==> config.mk <==
export PLATFORM = asap7
export DESIGN_NAME = step_sequencer
export DESIGN_NICKNAME = d
export VERILOG_FILES = /design/src/rtl/eater_ctrl_pkg.sv /design/src/rtl/flags_reg.sv /design/src/rtl/step_sequencer.sv
export SDC_FILE = /design/constraint.sdc
export NUM_CORES = 1
export LEC_CHECK = 0
export BUFFER_PORTS_ARGS = -buffer_cell BUFx2_ASAP7_75t_R
export CELL_PAD_IN_SITES_DETAIL_PLACEMENT = 1
export CELL_PAD_IN_SITES_GLOBAL_PLACEMENT = 1
export CORE_MARGIN = 1.5
export CORE_UTILIZATION = 30
export CORNER = BC
export CTS_CLUSTER_DIAMETER = 10
export DETAILED_ROUTE_END_ITERATION = 8
export GPL_TIMING_DRIVEN = 0
export PLACE_DENSITY = 0.67
export SYNTH_ARGS = -nofsm -noshare
export SYNTH_HDL_FRONTEND = slang
export SYNTH_SLANG_ARGS = --single-unit
==> constraint.sdc <==
# times in ps, capacitances in fF
create_clock -name clk -period 190 [get_ports clk]
set_input_delay 38 -clock clk [delete_from_list [all_inputs] [get_ports clk]]
set_output_delay 38 -clock clk [all_outputs]
set_load 1 [all_outputs]
==> src/rtl/eater_ctrl_pkg.sv <==
// Shared control-word bit map and opcode encoding for the microcoded CPU control path.
package eater_ctrl_pkg;

  localparam int CW_END      = 15;
  localparam int CW_PC_JMP   = 14;
  localparam int CW_PC_OUT   = 13;
  localparam int CW_PC_COUNT = 12;
  localparam int CW_OUT_EN   = 11;
  localparam int CW_B_WR     = 10;
  localparam int CW_ALU_SU   = 9;
  localparam int CW_ALU_EN   = 8;
  localparam int CW_A_EN     = 7;
  localparam int CW_A_WR     = 6;
  localparam int CW_IR_EN    = 5;
  localparam int CW_IR_WR    = 4;
  localparam int CW_RAM_EN   = 3;
  localparam int CW_RAM_WR   = 2;
  localparam int CW_MAR_WR   = 1;
  localparam int CW_HLT      = 0;

  typedef enum logic [3:0] {
    OP_NOP  = 4'h0,
    OP_LDA  = 4'h1,
    OP_ADD  = 4'h2,
    OP_SUB  = 4'h3,
    OP_STA  = 4'h4,
    OP_LDI  = 4'h5,
    OP_JMP  = 4'h6,
    OP_JC   = 4'h7,
    OP_JZ   = 4'h8,
    OP_ADDI = 4'h9,
    OP_SUBI = 4'hA,
    OP_CMP  = 4'hB,
    OP_CMPI = 4'hC,
    OP_JNZ  = 4'hD,
    OP_OUT  = 4'hE,
    OP_HLT  = 4'hF
  } opcode_t;

endpackage

==> src/rtl/flags_reg.sv <==
// Two-bit carry/zero flags register, loaded only on qualified ALU steps.
module flags_reg
  import eater_ctrl_pkg::*;
(
  input  logic       clk,
  input  logic       rst_n,
  input  logic       i_en,
  input  logic [1:0] i_d,
  output logic [1:0] o_q
);

  logic [1:0] r_q;

  // Load on enable, otherwise hold
  always_ff @(posedge clk) begin
    if (!rst_n) begin
      r_q <= 2'b00;
    end else if (i_en) begin
      r_q <= i_d;
    end else begin
      r_q <= r_q;
    end
  end

  assign o_q = r_q;

endmodule

==> src/rtl/step_sequencer.sv <==
// T-state sequencer: steps the microcode ROM index, owns run/halt/single-step
// control and the carry/zero flags, and counts retired instructions.
module step_sequencer
  import eater_ctrl_pkg::*;
#(
  parameter int MAX_STEP = 4,
  parameter int STEP_W   = 3,
  parameter int COUNT_W  = 16
) (
  input  logic               clk,
  input  logic               rst_n,
  input  logic [15:0]        control_word,
  input  logic               alu_carry,
  input  logic               alu_zero,
  input  logic               run,
  input  logic               step_req,
  output logic [STEP_W-1:0]  state,
  output logic               carry_flag,
  output logic               zero_flag,
  output logic               exec_en,
  output logic               halted,
  output logic               instr_done,
  output logic [COUNT_W-1:0] instr_count
);

  logic [STEP_W-1:0]  r_state;
  logic               r_halted;
  logic               r_instr_done;
  logic [COUNT_W-1:0] r_instr_count;
  logic               w_exec_en;
  logic               w_cw_end;
  logic               w_cw_hlt;
  logic               w_flags_en;
  logic [1:0]         w_flags_q;
  logic               w_unused_cw;

  assign w_exec_en  = ~r_halted & (run | step_req);
  assign w_cw_end   = control_word[CW_END];
  assign w_cw_hlt   = control_word[CW_HLT];
  assign w_flags_en = w_exec_en & control_word[CW_ALU_EN];
  // Remaining control-word bits drive the datapath, not this block
  assign w_unused_cw = ^{control_word[14:9], control_word[7:1]};

  // Step counter, halt latch and retire bookkeeping
  always_ff @(posedge clk) begin
    if (!rst_n) begin
      r_state       <= {STEP_W{1'b0}};
      r_halted      <= 1'b0;
      r_instr_done  <= 1'b0;
      r_instr_count <= {COUNT_W{1'b0}};
    end else if (w_exec_en) begin
      if (w_cw_hlt) begin
        r_halted     <= 1'b1;
        r_instr_done <= 1'b0;
      end else if (w_cw_end || (r_state == STEP_W'(MAX_STEP))) begin
        r_state       <= {STEP_W{1'b0}};
        r_instr_done  <= 1'b1;
        r_instr_count <= r_instr_count + COUNT_W'(1);
      end else begin
        r_state      <= r_state + STEP_W'(1);
        r_instr_done <= 1'b0;
      end
    end else begin
      r_instr_done <= 1'b0;
    end
  end

  flags_reg u_flags (
    .clk   (clk),
    .rst_n (rst_n),
    .i_en  (w_flags_en),
    .i_d   ({alu_carry, alu_zero}),
    .o_q   (w_flags_q)
  );

  assign state       = r_state;
  assign carry_flag  = w_flags_q[1];
  assign zero_flag   = w_flags_q[0];
  assign exec_en     = w_exec_en;
  assign halted      = r_halted;
  assign instr_done  = r_instr_done;
  assign instr_count = r_instr_count;

endmodule

; Yosys cells after proc, flatten, opt, wreduce, memory -nomap -nowiden
; Index checks and enable logic that the tools add are counted.
[classes]
n_addsub = 2
eq_ne = 1
muxes = 2
bitwise = 7
reduce_logical = 5
[op_table]
columns = cell, n
row1 = adder 16 x 1 -> 16 bit (second input constant), 1
row2 = NOT 1 bit, 4
row3 = AND reduction 2 bit, 2
row4 = adder 3 x 1 -> 3 bit (second input constant), 1
row5 = == test 3 bit (second input constant), 1
row6 = 2-to-1 mux 3 bit, 1
row7 = AND reduction 3 bit, 1
row8 = OR reduction 3 bit, 1
row9 = bitwise AND 1 bit, 2
row10 = logical OR 1 bit, 1
row11 = 2-to-1 mux 1 bit, 1
row12 = OR 1 bit, 1
[word_totals]
reg_bits = 23
in_bits = 22
output_inout_bits = 24
wordCells = 22

; Longest topological paths before layout
; Gate-level depths: netlist of the first run.
[depth]
depth_word = 4
ltp_mapped = 6

; Hierarchy
; From an unflattened synthesis of the first run, not the netlist that was laid out.
[hier_totals]
hier_cells = 163
area_unflattened_um2 = 19.727
[modules_own_cells]
columns = module, n_inst, cells_each, area_per_inst_um2, seq_area_each_um2
row1 = step_sequencer, 1, 153, 18.502, 6.124
row2 = flags_reg, 1, 10, 1.225, 0.583

; Least setup slack after synthesis of the first run
; Ideal clock, no wire load.
[synth_path]
path_type = reg-to-reg
from = register r_instr_count[1] (netlist: instr_count[1])
to = register r_instr_count[10] (netlist: instr_count[10])
setup_ps = 15.2
arrival_ps = 169.8
slack_ps = 5.0
path_stages_with_launch = 7
period_less_slack_ps = 185.0
cell_sequence = DFFHQNx1 -> OR4x1 -> OR3x1 -> OR3x1 -> BUFx6f -> OAI21x1 -> AND3x2
[synth_via]
elab_chain_cells = 1
[synth_lines]
columns = element, line
row1 = "start, declared", step_sequencer.sv:29  ; logic [COUNT_W-1:0] r_instr_count;
row2 = "start signal, assigned", step_sequencer.sv:50  ; r_instr_count <= {COUNT_W{1'b0}};
row3 = "start signal, assigned", step_sequencer.sv:58  ; r_instr_count <= r_instr_count + COUNT_W'(1);
row4 = adder 16 x 1 -> 16 bit, step_sequencer.sv:58
; No other way between the ends.
; A chain may end at the register's enable or synchronous reset.

; Worst setup path in the final report of the first run
[layout_path]
from = register r_instr_count[4] (netlist: instr_count[4])
to = register r_instr_count[10] (netlist: instr_count[10])
; The elaborated chain is that of the path after synthesis.

==> results of run 1 <==
-- cell families after synthesis --
group | Yosys count | synth area share
AOI/OAI and AO/OA | 22 | 0.148
xor gates and xnor gates | 4 | 0.0410
DFF | 23 | 0.410
and+or+nand+nor | 53 | 0.306
buffers and inverters | 30 | 0.0946
-- routing by layer --
metal | global-route usage | up-vias
M1 | - | 516
M2 | 0.0860 | 654
M3 | 0.0806 | 54
M4 | 0.00961 | 19
M5 | 0.0206 | 0
M6 | 0 | 0
M7 | 0 | -
-- metrics by stage --
step                      power [mW]  TNS (ps)  hold slack, ps
after global routing           0.351     -17.6            11.6
after detailed placement       0.231     -22.0            48.3
after floorplan                0.217         0            37.5
after global placement         0.230     -11.6            47.5
final                          0.340         0            13.7
after CTS                      0.343         0            12.5
-- sequential cells by signal (all words and copies together) (netlist names) --
| signal | cells |
|---|---|
| state | 3 |
| halted | 1 |
| instr_done | 1 |
| u_flags.o_q | 2 |
| instr_count | 16 |
-- path summary, 6_finish.rpt --
check | startpoint | endpoint | slack [ps]
min reg2reg | instr_count[15]$_SDFFE_PN0P_ | instr_count[15]$_SDFFE_PN0P_ | 50
max reg2reg | instr_count[4]$_SDFFE_PN0P_ | instr_count[10]$_SDFFE_PN0P_ | 3
max | instr_count[4]$_SDFFE_PN0P_ | instr_count[10]$_SDFFE_PN0P_ | 3
min | rst_n | instr_count[7]$_SDFFE_PN0P_ | 14
-- synth_stat cells, drive strengths merged --
library cell	n	area, µm²
AND3	13	1.21
NOR2	2	0.175
OA21	5	0.510
AO22	1	0.131
AND2	8	0.700
INV	25	1.09
OR4	5	0.525
AO21	3	0.262
BUF	5	0.452
XNOR2	4	0.671
DFFHQN	23	6.71
OA211	2	0.233
OR2	5	0.437
AOI21	1	0.117
OR5	2	0.233
OAI21	10	1.17
OR3	14	1.37
NAND2	4	0.350
-- repair_timing --
item / CTS / global route
pin swaps: 0 / 3
endpoints found under the setup margin: 5 / 5
setup buffers: 3 / 3
hold buffers: 0 / 0
gates cloned: 0 / 1
gates resized for setup: 0 / 2
-- worst register-to-register path, stage delays in order, from the launching register on --
cell	delay, ps
DFFHQNx1	49
OR3x2	31
OR3x2	26
OR3x1	28
BUFx6f	18
OAI21x1	9
AND3x2	21
-- power groups by stage --
stage	clock [mW]	combinational, mW	sequential [mW]
after detailed placement	0	0.0350	0.196
final	0.116	0.0363	0.188
after global placement	0	0.0341	0.196
after floorplan	0	0.0221	0.195
after global routing	0.124	0.0383	0.188
after CTS	0.118	0.0366	0.188
-- layout make-up --
type | instances | area (µm²) | area share
plain buffers | 5 | 0.452 | 0.0212
well taps | 52 | 1.52 | 0.0713
multi-input cells | 79 | 8.09 | 0.380
inverters | 25 | 1.09 | 0.0514
flip-flops and latches | 23 | 6.72 | 0.316
clock buffers | 4 | 0.452 | 0.0212
repair buffers | 39 | 2.95 | 0.138
==> impl_metrics.tcl, run 1 <==
set metrics [dict create \
    fin_nets 198 \
    gp_congestion 0.486 \
    final_hold_viol_count 0 \
    crit_path_end_kind "register" \
    p_int_uw 261 \
    critPathSlowestCell "DFFHQNx1" \
    cts.sinks 23 \
    start_kind "register" \
    peakVddDrop_mv 3.13 \
    status "completed" \
    fin_area_um2 21.3 \
    crit_chain "OR3x2 -> OR3x2 -> OR3x1 -> BUFx6f -> OAI21x1 -> AND3x2" \
    dr.pass1.iters 2 \
    crit_type "reg2reg" \
    drc_errors 0 \
    drt_iter0_drc 28 \
    die-area_um2 108 \
    placed_area_um2 20.2 \
    worst_pin_slew_ps 53.0 \
    p_per_area_mw_per_mm2 16000 \
    wl_m2_um 148 \
    slew_headroom 0.834 \
    critPathMaxFanout 5 \
    hpwl_um 273 \
    path_buf_inv 1 \
    final_cell_mix "BUFx2, INVx1, DFFHQNx1" \
    final_common_cell "BUFx2" \
    diodes 0 \
    power.leakage_nw 14.2 \
    grt_pass1_vias 1211 \
    cpMostUsedCell "OR3x2" \
    pwr-share-comb 0.107 \
    ios 46 \
    route.antenna.remaining_nets 0 \
    worst_ep_arrival_time_ps 218 \
    clk_latency_ps 36 \
    routed_wl_um 351 \
    ys_ff_latch 23 \
    grt_usage 0.0406 \
    syn_area_um2 16.3 \
    path_depth 6 \
    fmax_mhz 5340 \
    hp-class "in2reg" \
    finClkSkew_ps 2.78 \
    wl_m3_um 167 \
    clockBufferDepth 2 \
    yosysSeqAreaShare 0.410 \
    worst_slack_ps 2.80 \
    die_x_um 10.4 \
    grt_max_degree 14 \
    period_minus_slack_ps 187 \
    num_rows 26 \
    route.m4.wl_um 16 \
    grt_setup_unrepaired "yes" \
    finalSetupViolCount 0 \
    clkTransAtPathRegs_ps 30 \
    cpLargestDelayFamily "simple AND/OR/NAND/NOR gates" \
    highest_layer "M5" \
    maxCapViolCount 0 \
    ctsHtreeMaxLevel 1 \
    synth_cell_types 25 \
    hold_depth 2 \
    die_y_um 10.4 \
    drive_gt1_frac 0.474 \
    io_buffer_count 32 \
    final_max_slew_viol_count 0 \
    areaGrowthSynthToFinish_pct 30.2 \
    final_cell_count_no_fill 227 \
    synth.net_count 154 \
    seqPwrFrac 0.553 \
    p_sw_uw 79.1 \
    grt_pass1_wl_um 568 \
    wl_per_cell_um 1.55 \
    nFillCells 346 \
    required_ps 221 \
    syn_inst 132 \
    pwr-share-clk 0.340 \
    cts_tree "done" \
    core_um2 51.6 \
    post-route-period-util 0.985 \
    final_util 0.413 \
    reg2regPathDepth 6 \
    pre_cts_ws_ps -4.87 \
    postSynthAreaPerCell_um2 0.124 \
    via_count 1243 \
    switching_share 0.233 \
    vias_per_cell 5.48 \
    clockRootBuffer "BUFx2" \
    grt-ovfl-total 0 \
    placedCellCount 216 \
    cts_made_buffers 3 \
    initial_core_util 0.317 \
    max_stage_delay_ps 49 \
    ys_warn_count 1 \
]
(Power assumes the default switching activity.)
==> run 2: changes to the inputs <==
--- a/config.mk
+++ b/config.mk
@@ -5,6 +5,7 @@
 export SDC_FILE = /design/constraint.sdc
 export NUM_CORES = 1
 export LEC_CHECK = 0
+export ABC_AREA = 1
 export BUFFER_PORTS_ARGS = -buffer_cell BUFx2_ASAP7_75t_R
 export CELL_PAD_IN_SITES_DETAIL_PLACEMENT = 1
 export CELL_PAD_IN_SITES_GLOBAL_PLACEMENT = 1
@@ -14,7 +15,7 @@
 export CTS_CLUSTER_DIAMETER = 10
 export DETAILED_ROUTE_END_ITERATION = 8
 export GPL_TIMING_DRIVEN = 0
-export PLACE_DENSITY = 0.67
+export PLACE_DENSITY = 0.65
 export SYNTH_ARGS = -nofsm -noshare
 export SYNTH_HDL_FRONTEND = slang
 export SYNTH_SLANG_ARGS = --single-unit
==> run 2 against run 1 <==
  * Maximum frequency rose by 5.2%
  * Total power is 7.4% higher
  * Cell count grew 22%
==> impl_metrics.tcl, run 2 <==
set metrics [dict create \
    status "completed" \
    io_buffer_count 31 \
    yosysSeqAreaShare 0.319 \
    drt_iter0_drc 9 \
    final_max_slew_viol_count 0 \
    die-area_um2 129 \
    slew_headroom 0.856 \
    maxCapViolCount 0 \
    p_int_uw 269 \
    cts_setup_buffers 0 \
    p_sw_uw 96.9 \
    postSynthAreaPerCell_um2 0.116 \
    diodes 0 \
    pwr-share-clk 0.326 \
    crit_path_end_kind "register" \
    core_um2 67.4 \
    worst_slack_ps 12.1 \
    syn_inst 181 \
    areaGrowthSynthToFinish_pct 21.2 \
    reg2regPathDepth 7 \
    post-route-period-util 0.936 \
    async_reset_ff_frac 0 \
    clockRootBuffer "BUFx2" \
    clockBufferDepth 2 \
    final_util 0.379 \
    route.antenna.remaining_nets 0 \
    largest_register_ff_count 16 \
    worst_ep_arrival_time_ps 208 \
    seqPwrFrac 0.527 \
    synthTopCellsByArea "DFFHQNx1, NAND2x1, NOR2x1, INVx1, NOR3x1" \
    vias_per_cell 5.09 \
    grt_setup_unrepaired "no" \
    ctsHtreeMaxLevel 1 \
    finClkSkew_ps 2.99 \
    min_from "control_word[15]" \
    grt_usage 0.0393 \
    drc_errors 0 \
    crit_type "reg2reg" \
    synth.top_cell.area_share 0.319 \
    routed_wl_um 384 \
    min_to "state[1]$_SDFFE_PN0P_" \
    power.leakage_nw 14.2 \
    cts_made_buffers 3 \
    grt_max_degree 14 \
    hpwl_um 311 \
    period_minus_slack_ps 178 \
    cts_tree "done" \
    worst_pin_slew_ps 46.1 \
    ys_ff_latch 23 \
    gp_congestion 0.511 \
    ys_warn_count 1 \
    yosys.area.top_type "DFFHQNx1" \
    via_count 1406 \
    synth_cell_types 22 \
    critPathMaxFanout 10 \
    drive_gt1_frac 0.278 \
    fin_nets 239 \
    yosys_most_used_dff "DFFHQNx1" \
    hp-class "in2reg" \
    hold_buffers 0 \
    initial_core_util 0.312 \
    reg2reg_from "halted$_SDFFE_PN0P_" \
    required_ps 220 \
    grt-ovfl-total 0 \
    final_common_cell "BUFx2" \
    cts_resized 0 \
    final_cell_mix "BUFx2, NAND2x1, NOR2x1" \
    num_rows 30 \
    start_kind "register" \
    cts.sinks 23 \
    die_x_um 11.4 \
    r2r_setup_slack_ps 12 \
    setup_tns_ps 0 \
    pre_cts_ws_ps 8.24 \
    ios 46 \
    nFillCells 455 \
    power.total_uw 365 \
    syn_area_um2 21.0 \
    synth.most_common_cell "NAND2x1" \
    die_y_um 11.4 \
    peakVddDrop_mv 2.93 \
    grt_pass1_vias 1437 \
    pwr-share-comb 0.147 \
    synth.net_count 203 \
    p_per_area_mw_per_mm2 14300 \
    clk_latency_ps 37 \
    dr.pass1.iters 2 \
    netlist_top_cells_count "NAND2x1, NOR2x1, INVx1" \
    finalSetupViolCount 0 \
    clkTransAtPathRegs_ps 31 \
    grt_pass1_wl_um 637 \
    hold_depth 3 \
    final_hold_viol_count 0 \
    wl_per_cell_um 1.39 \
    switching_share 0.265 \
    fmax_mhz 5620 \
    r2r-end "instr_count[0]$_SDFFE_PN0P_" \
]
-- run 2: cell count changes after synthesis, moves of 5 or more --
cell	delta
AND3x1	-7
AOI21x1	+6
INVx1	+5
NAND2x1	+33
NOR2x1	+31
NOR3x1	+8
OA21x2	-5
OR3x1	-7
-- run 2: per-stage QoR --
step	area [µm²]	std cells	hold WS, ps
3_5_place_dp	25.0	272	40.3
3_3_place_gp	25.0	272	39.9
4_1_cts	25.5	276	19.6
2_1_floorplan	21.0	181	38.9
5_1_grt	25.5	276	19.8
6_report	25.5	276	20.0
-- run 2: power groups by stage --
stage / Sequential [mW] / Clock [mW] / Combinational [mW]
after floorplan: 0.199 / 0 / 0.0407
after global placement: 0.200 / 0 / 0.0545
after detailed placement: 0.200 / 0 / 0.0548
after CTS: 0.193 / 0.121 / 0.0549
after global routing: 0.193 / 0.126 / 0.0572
final: 0.192 / 0.119 / 0.0538
-- run 2: final cells by class --
type | count | area, µm² | area share
multi-input cells | 120 | 12.2 | 0.479
plain buffers | 6 | 0.700 | 0.0274
inverters | 32 | 1.43 | 0.0560
clock buffers | 4 | 0.452 | 0.0177
well taps | 60 | 1.75 | 0.0686
flip-flops and latches | 23 | 6.71 | 0.263
repair buffers | 31 | 2.26 | 0.0886
-- run 2: per-layer routing --
metal	global-route usage	up-vias	wire length, µm
M6	0	0	0
M5	0.0141	0	12
M3	0.0776	50	176
M2	0.0799	726	163
M4	0.0203	17	31
M1	-	613	-
M7	0	-	0
-- run 2: worst max path at each step --
| stage | start | endpoint | slack [ps] | cells after the start |
|---|---|---|---|---|
| finish | halted$_SDFFE_PN0P_ | instr_count[0]$_SDFFE_PN0P_ | 12 | 7 |
| global route | halted$_SDFFE_PN0P_ | instr_count[0]$_SDFFE_PN0P_ | 7 | 7 |
| CTS | halted$_SDFFE_PN0P_ | instr_count[0]$_SDFFE_PN0P_ | 14 | 7 |
| detailed placement | run | instr_count[0]$_SDFFE_PN0P_ | 8 | 8 |
| global placement | run | instr_count[0]$_SDFFE_PN0P_ | 9 | 8 |
| floorplan | halted$_SDFFE_PN0P_ | instr_count[0]$_SDFFE_PN0P_ | 24 | 7 |
-- run 2: cells by family (layout without fill, tap and decap cells) --
family / after synthesis / in the layout / share of synthesized area
AND/OR/NAND/NOR: 93 / 93 / 0.429
XOR/XNOR: 2 / 2 / 0.0152
flip-flops: 23 / 23 / 0.319
AO/OA/AOI/OAI: 25 / 25 / 0.136
buffers and inverters: 38 / 73 / 0.101
-- run 2: worst max-delay path: stages (launching register included) --
cell	delay, ps
DFFHQNx1	47
OAI21x1	19
NOR2x2	19
OAI21x1	13
BUFx6f	19
BUFx12f	18
NAND2x1	9
AND3x2	21
==> run 3: changes to the inputs <==
--- a/config.mk
+++ b/config.mk
@@ -12,6 +12,7 @@
 export CORE_MARGIN = 1.5
 export CORE_UTILIZATION = 30
 export CORNER = BC
+export CTS_BUF_LIST = BUFx4_ASAP7_75t_R
 export CTS_CLUSTER_DIAMETER = 10
 export DETAILED_ROUTE_END_ITERATION = 8
 export GPL_TIMING_DRIVEN = 0
==> run 3 against run 2 <==
  * Via count is 0.43% higher
  * Sequential share of layout area up 0.091 points
  * Maximum frequency increased by 2.0%
  * Routed wire length decreased by 0.26%
  * Core utilization fell by 0.13 points
  * Flip-flop and latch count unchanged
  * Clock skew down 0.062 ps
  * Sequential power hardly changed
  * Register-to-register slack better by 4 ps
  * Non-clock buffer count stayed put
  * Clock-buffer cell count shrank 1
  * Critical endpoint unchanged
  * Highest routed layer unchanged
==> impl_metrics.tcl, run 3 (synthesis results as in run 2) <==
set metrics [dict create \
    status "completed" \
    critPathMaxFanout 10 \
    finalSetupViolCount 0 \
    startpoint "halted$_SDFFE_PN0P_" \
    diodes 0 \
    core_um2 67.4 \
    seqPwrFrac 0.552 \
    vias_per_cell 5.12 \
    die_x_um 11.4 \
    min_to "state[1]$_SDFFE_PN0P_" \
    power.leakage_nw 14.1 \
    cts_resized 0 \
    cts_setup_buffers 0 \
    gp_congestion 0.511 \
    fin_area_um2 25.4 \
    grt_pass1_wl_um 636 \
    cts_tree "done" \
    post-route-period-util 0.918 \
    grtUsagem4 0.0203 \
    route.antenna.remaining_nets 0 \
    largest_register_ff_count 16 \
    grt_pass1_vias 1431 \
    worst_pin_slew_ps 45.8 \
    crit_type "reg2reg" \
    ctsHtreeMaxLevel 1 \
    clkTransAtPathRegs_ps 21 \
    slew_headroom 0.857 \
    grtUsagem2 0.0787 \
    r2r_setup_slack_ps 16 \
    fmax_mhz 5740 \
    drc_errors 0 \
    grt_max_degree 14 \
    final_cell_mix "NAND2x1, BUFx2, NOR2x1" \
    worst_ep_arrival_time_ps 209 \
    p_per_area_mw_per_mm2 13700 \
    grt_usage 0.0395 \
    clockRootBuffer "BUFx4" \
    final_max_slew_viol_count 0 \
    hpwl_um 311 \
    crit_path_end_kind "register" \
    final_common_cell "NAND2x1" \
    routed_wl_um 383 \
    p_sw_uw 97.2 \
    peakVddDrop_mv 3.15 \
    r2r-end "instr_count[0]$_SDFFE_PN0P_" \
    die_y_um 11.4 \
    reg2reg_from "halted$_SDFFE_PN0P_" \
    areaGrowthSynthToFinish_pct 20.8 \
    num_rows 30 \
    finClkSkew_ps 2.93 \
    ios 46 \
    drt_iter0_drc 9 \
    clockBufferDepth 2 \
    hp-class "in2reg" \
    maxCapViolCount 0 \
    grt-ovfl-total 0 \
    setup_tns_ps 0 \
    die-area_um2 129 \
    cts.sinks 23 \
    wl_per_cell_um 1.39 \
    fin_nets 239 \
    grt_setup_unrepaired "no" \
    cts_made_buffers 3 \
    via_count 1412 \
    pwr-share-comb 0.154 \
    start_kind "register" \
    pwr-share-clk 0.293 \
    min_from "control_word[15]" \
    required_ps 224 \
    switching_share 0.279 \
    p_int_uw 251 \
    final_hold_viol_count 0 \
    hold_buffers 0 \
    reg2regPathDepth 7 \
    clk_latency_ps 41 \
    placed_area_um2 25.0 \
    initial_core_util 0.312 \
    period_minus_slack_ps 174 \
    dr.pass1.iters 2 \
    drive_gt1_frac 0.278 \
    top_usage_layer "M2" \
    m3_usage 0.0779 \
    hold_depth 3 \
    io_buffer_count 31 \
]
==> run 3: changes by cell type in the layout (fill, tap and decap cells not counted) <==
cell | previous run | this run
BUFx12 | 1 | 0
BUFx2 | 38 | 35
BUFx4 | 0 | 3
INVx2 | 2 | 3
==> run 3: worst max-delay path by stage <==
stage | slack, ps | endpoint
2_1_floorplan | 24 | instr_count[0]$_SDFFE_PN0P_
3_3_place_gp | 9 | instr_count[0]$_SDFFE_PN0P_
3_5_place_dp | 8 | instr_count[0]$_SDFFE_PN0P_
4_1_cts | 17 | instr_count[0]$_SDFFE_PN0P_
5_1_grt | 10 | instr_count[0]$_SDFFE_PN0P_
6_report | 16 | instr_count[0]$_SDFFE_PN0P_
==> run 3: critical path: stages (launching register included) <==
cell and delay (ps):
DFFHQNx1 45, OAI21x1 19, NOR2x2 19, OAI21x1 13, BUFx6f 19, BUFx12f 18, NAND2x1 9, AND3x2 21
==> run 3: cell type report <==
type                            instances  area [µm²]
Timing Repair Buffer                   31        2.26
Clock inverter                          1      0.0583
Multi-Input combinational cell        120        12.2
Inverter                               32        1.43
Tap cell                               60        1.75
Fill cell                             453        41.9
Buffer                                  6       0.700
Sequential cell                        23        6.71
Clock buffer                            3       0.306
==> run 3: layer usage <==
metal	vias up	wire [µm]
M2	734	162
M7	-	0
M4	18	30
M5	0	13
M6	0	0
M3	47	177
M1	613	-
==> run 3: power by group through the flow <==
stage	registers, mW	logic, mW	clock network (mW)
floorplan	0.199	0.0407	0
detailed placement	0.200	0.0548	0
global placement	0.200	0.0545	0
finish	0.192	0.0537	0.102
global route	0.193	0.0572	0.109
CTS	0.192	0.0549	0.104
==> run 3: stage by stage <==
step           power, mW  utilization  std cells  setup WS [ps]  hold WS (ps)
2_1_floorplan      0.240            -        181           24.3          38.9
3_3_place_gp       0.254        0.372        272           8.57          39.9
3_5_place_dp       0.254        0.372        272           8.24          40.3
4_1_cts            0.352        0.377        276           17.1          16.9
5_1_grt            0.359        0.377        276           9.73          17.2
6_report           0.348        0.377        276           15.6          17.0
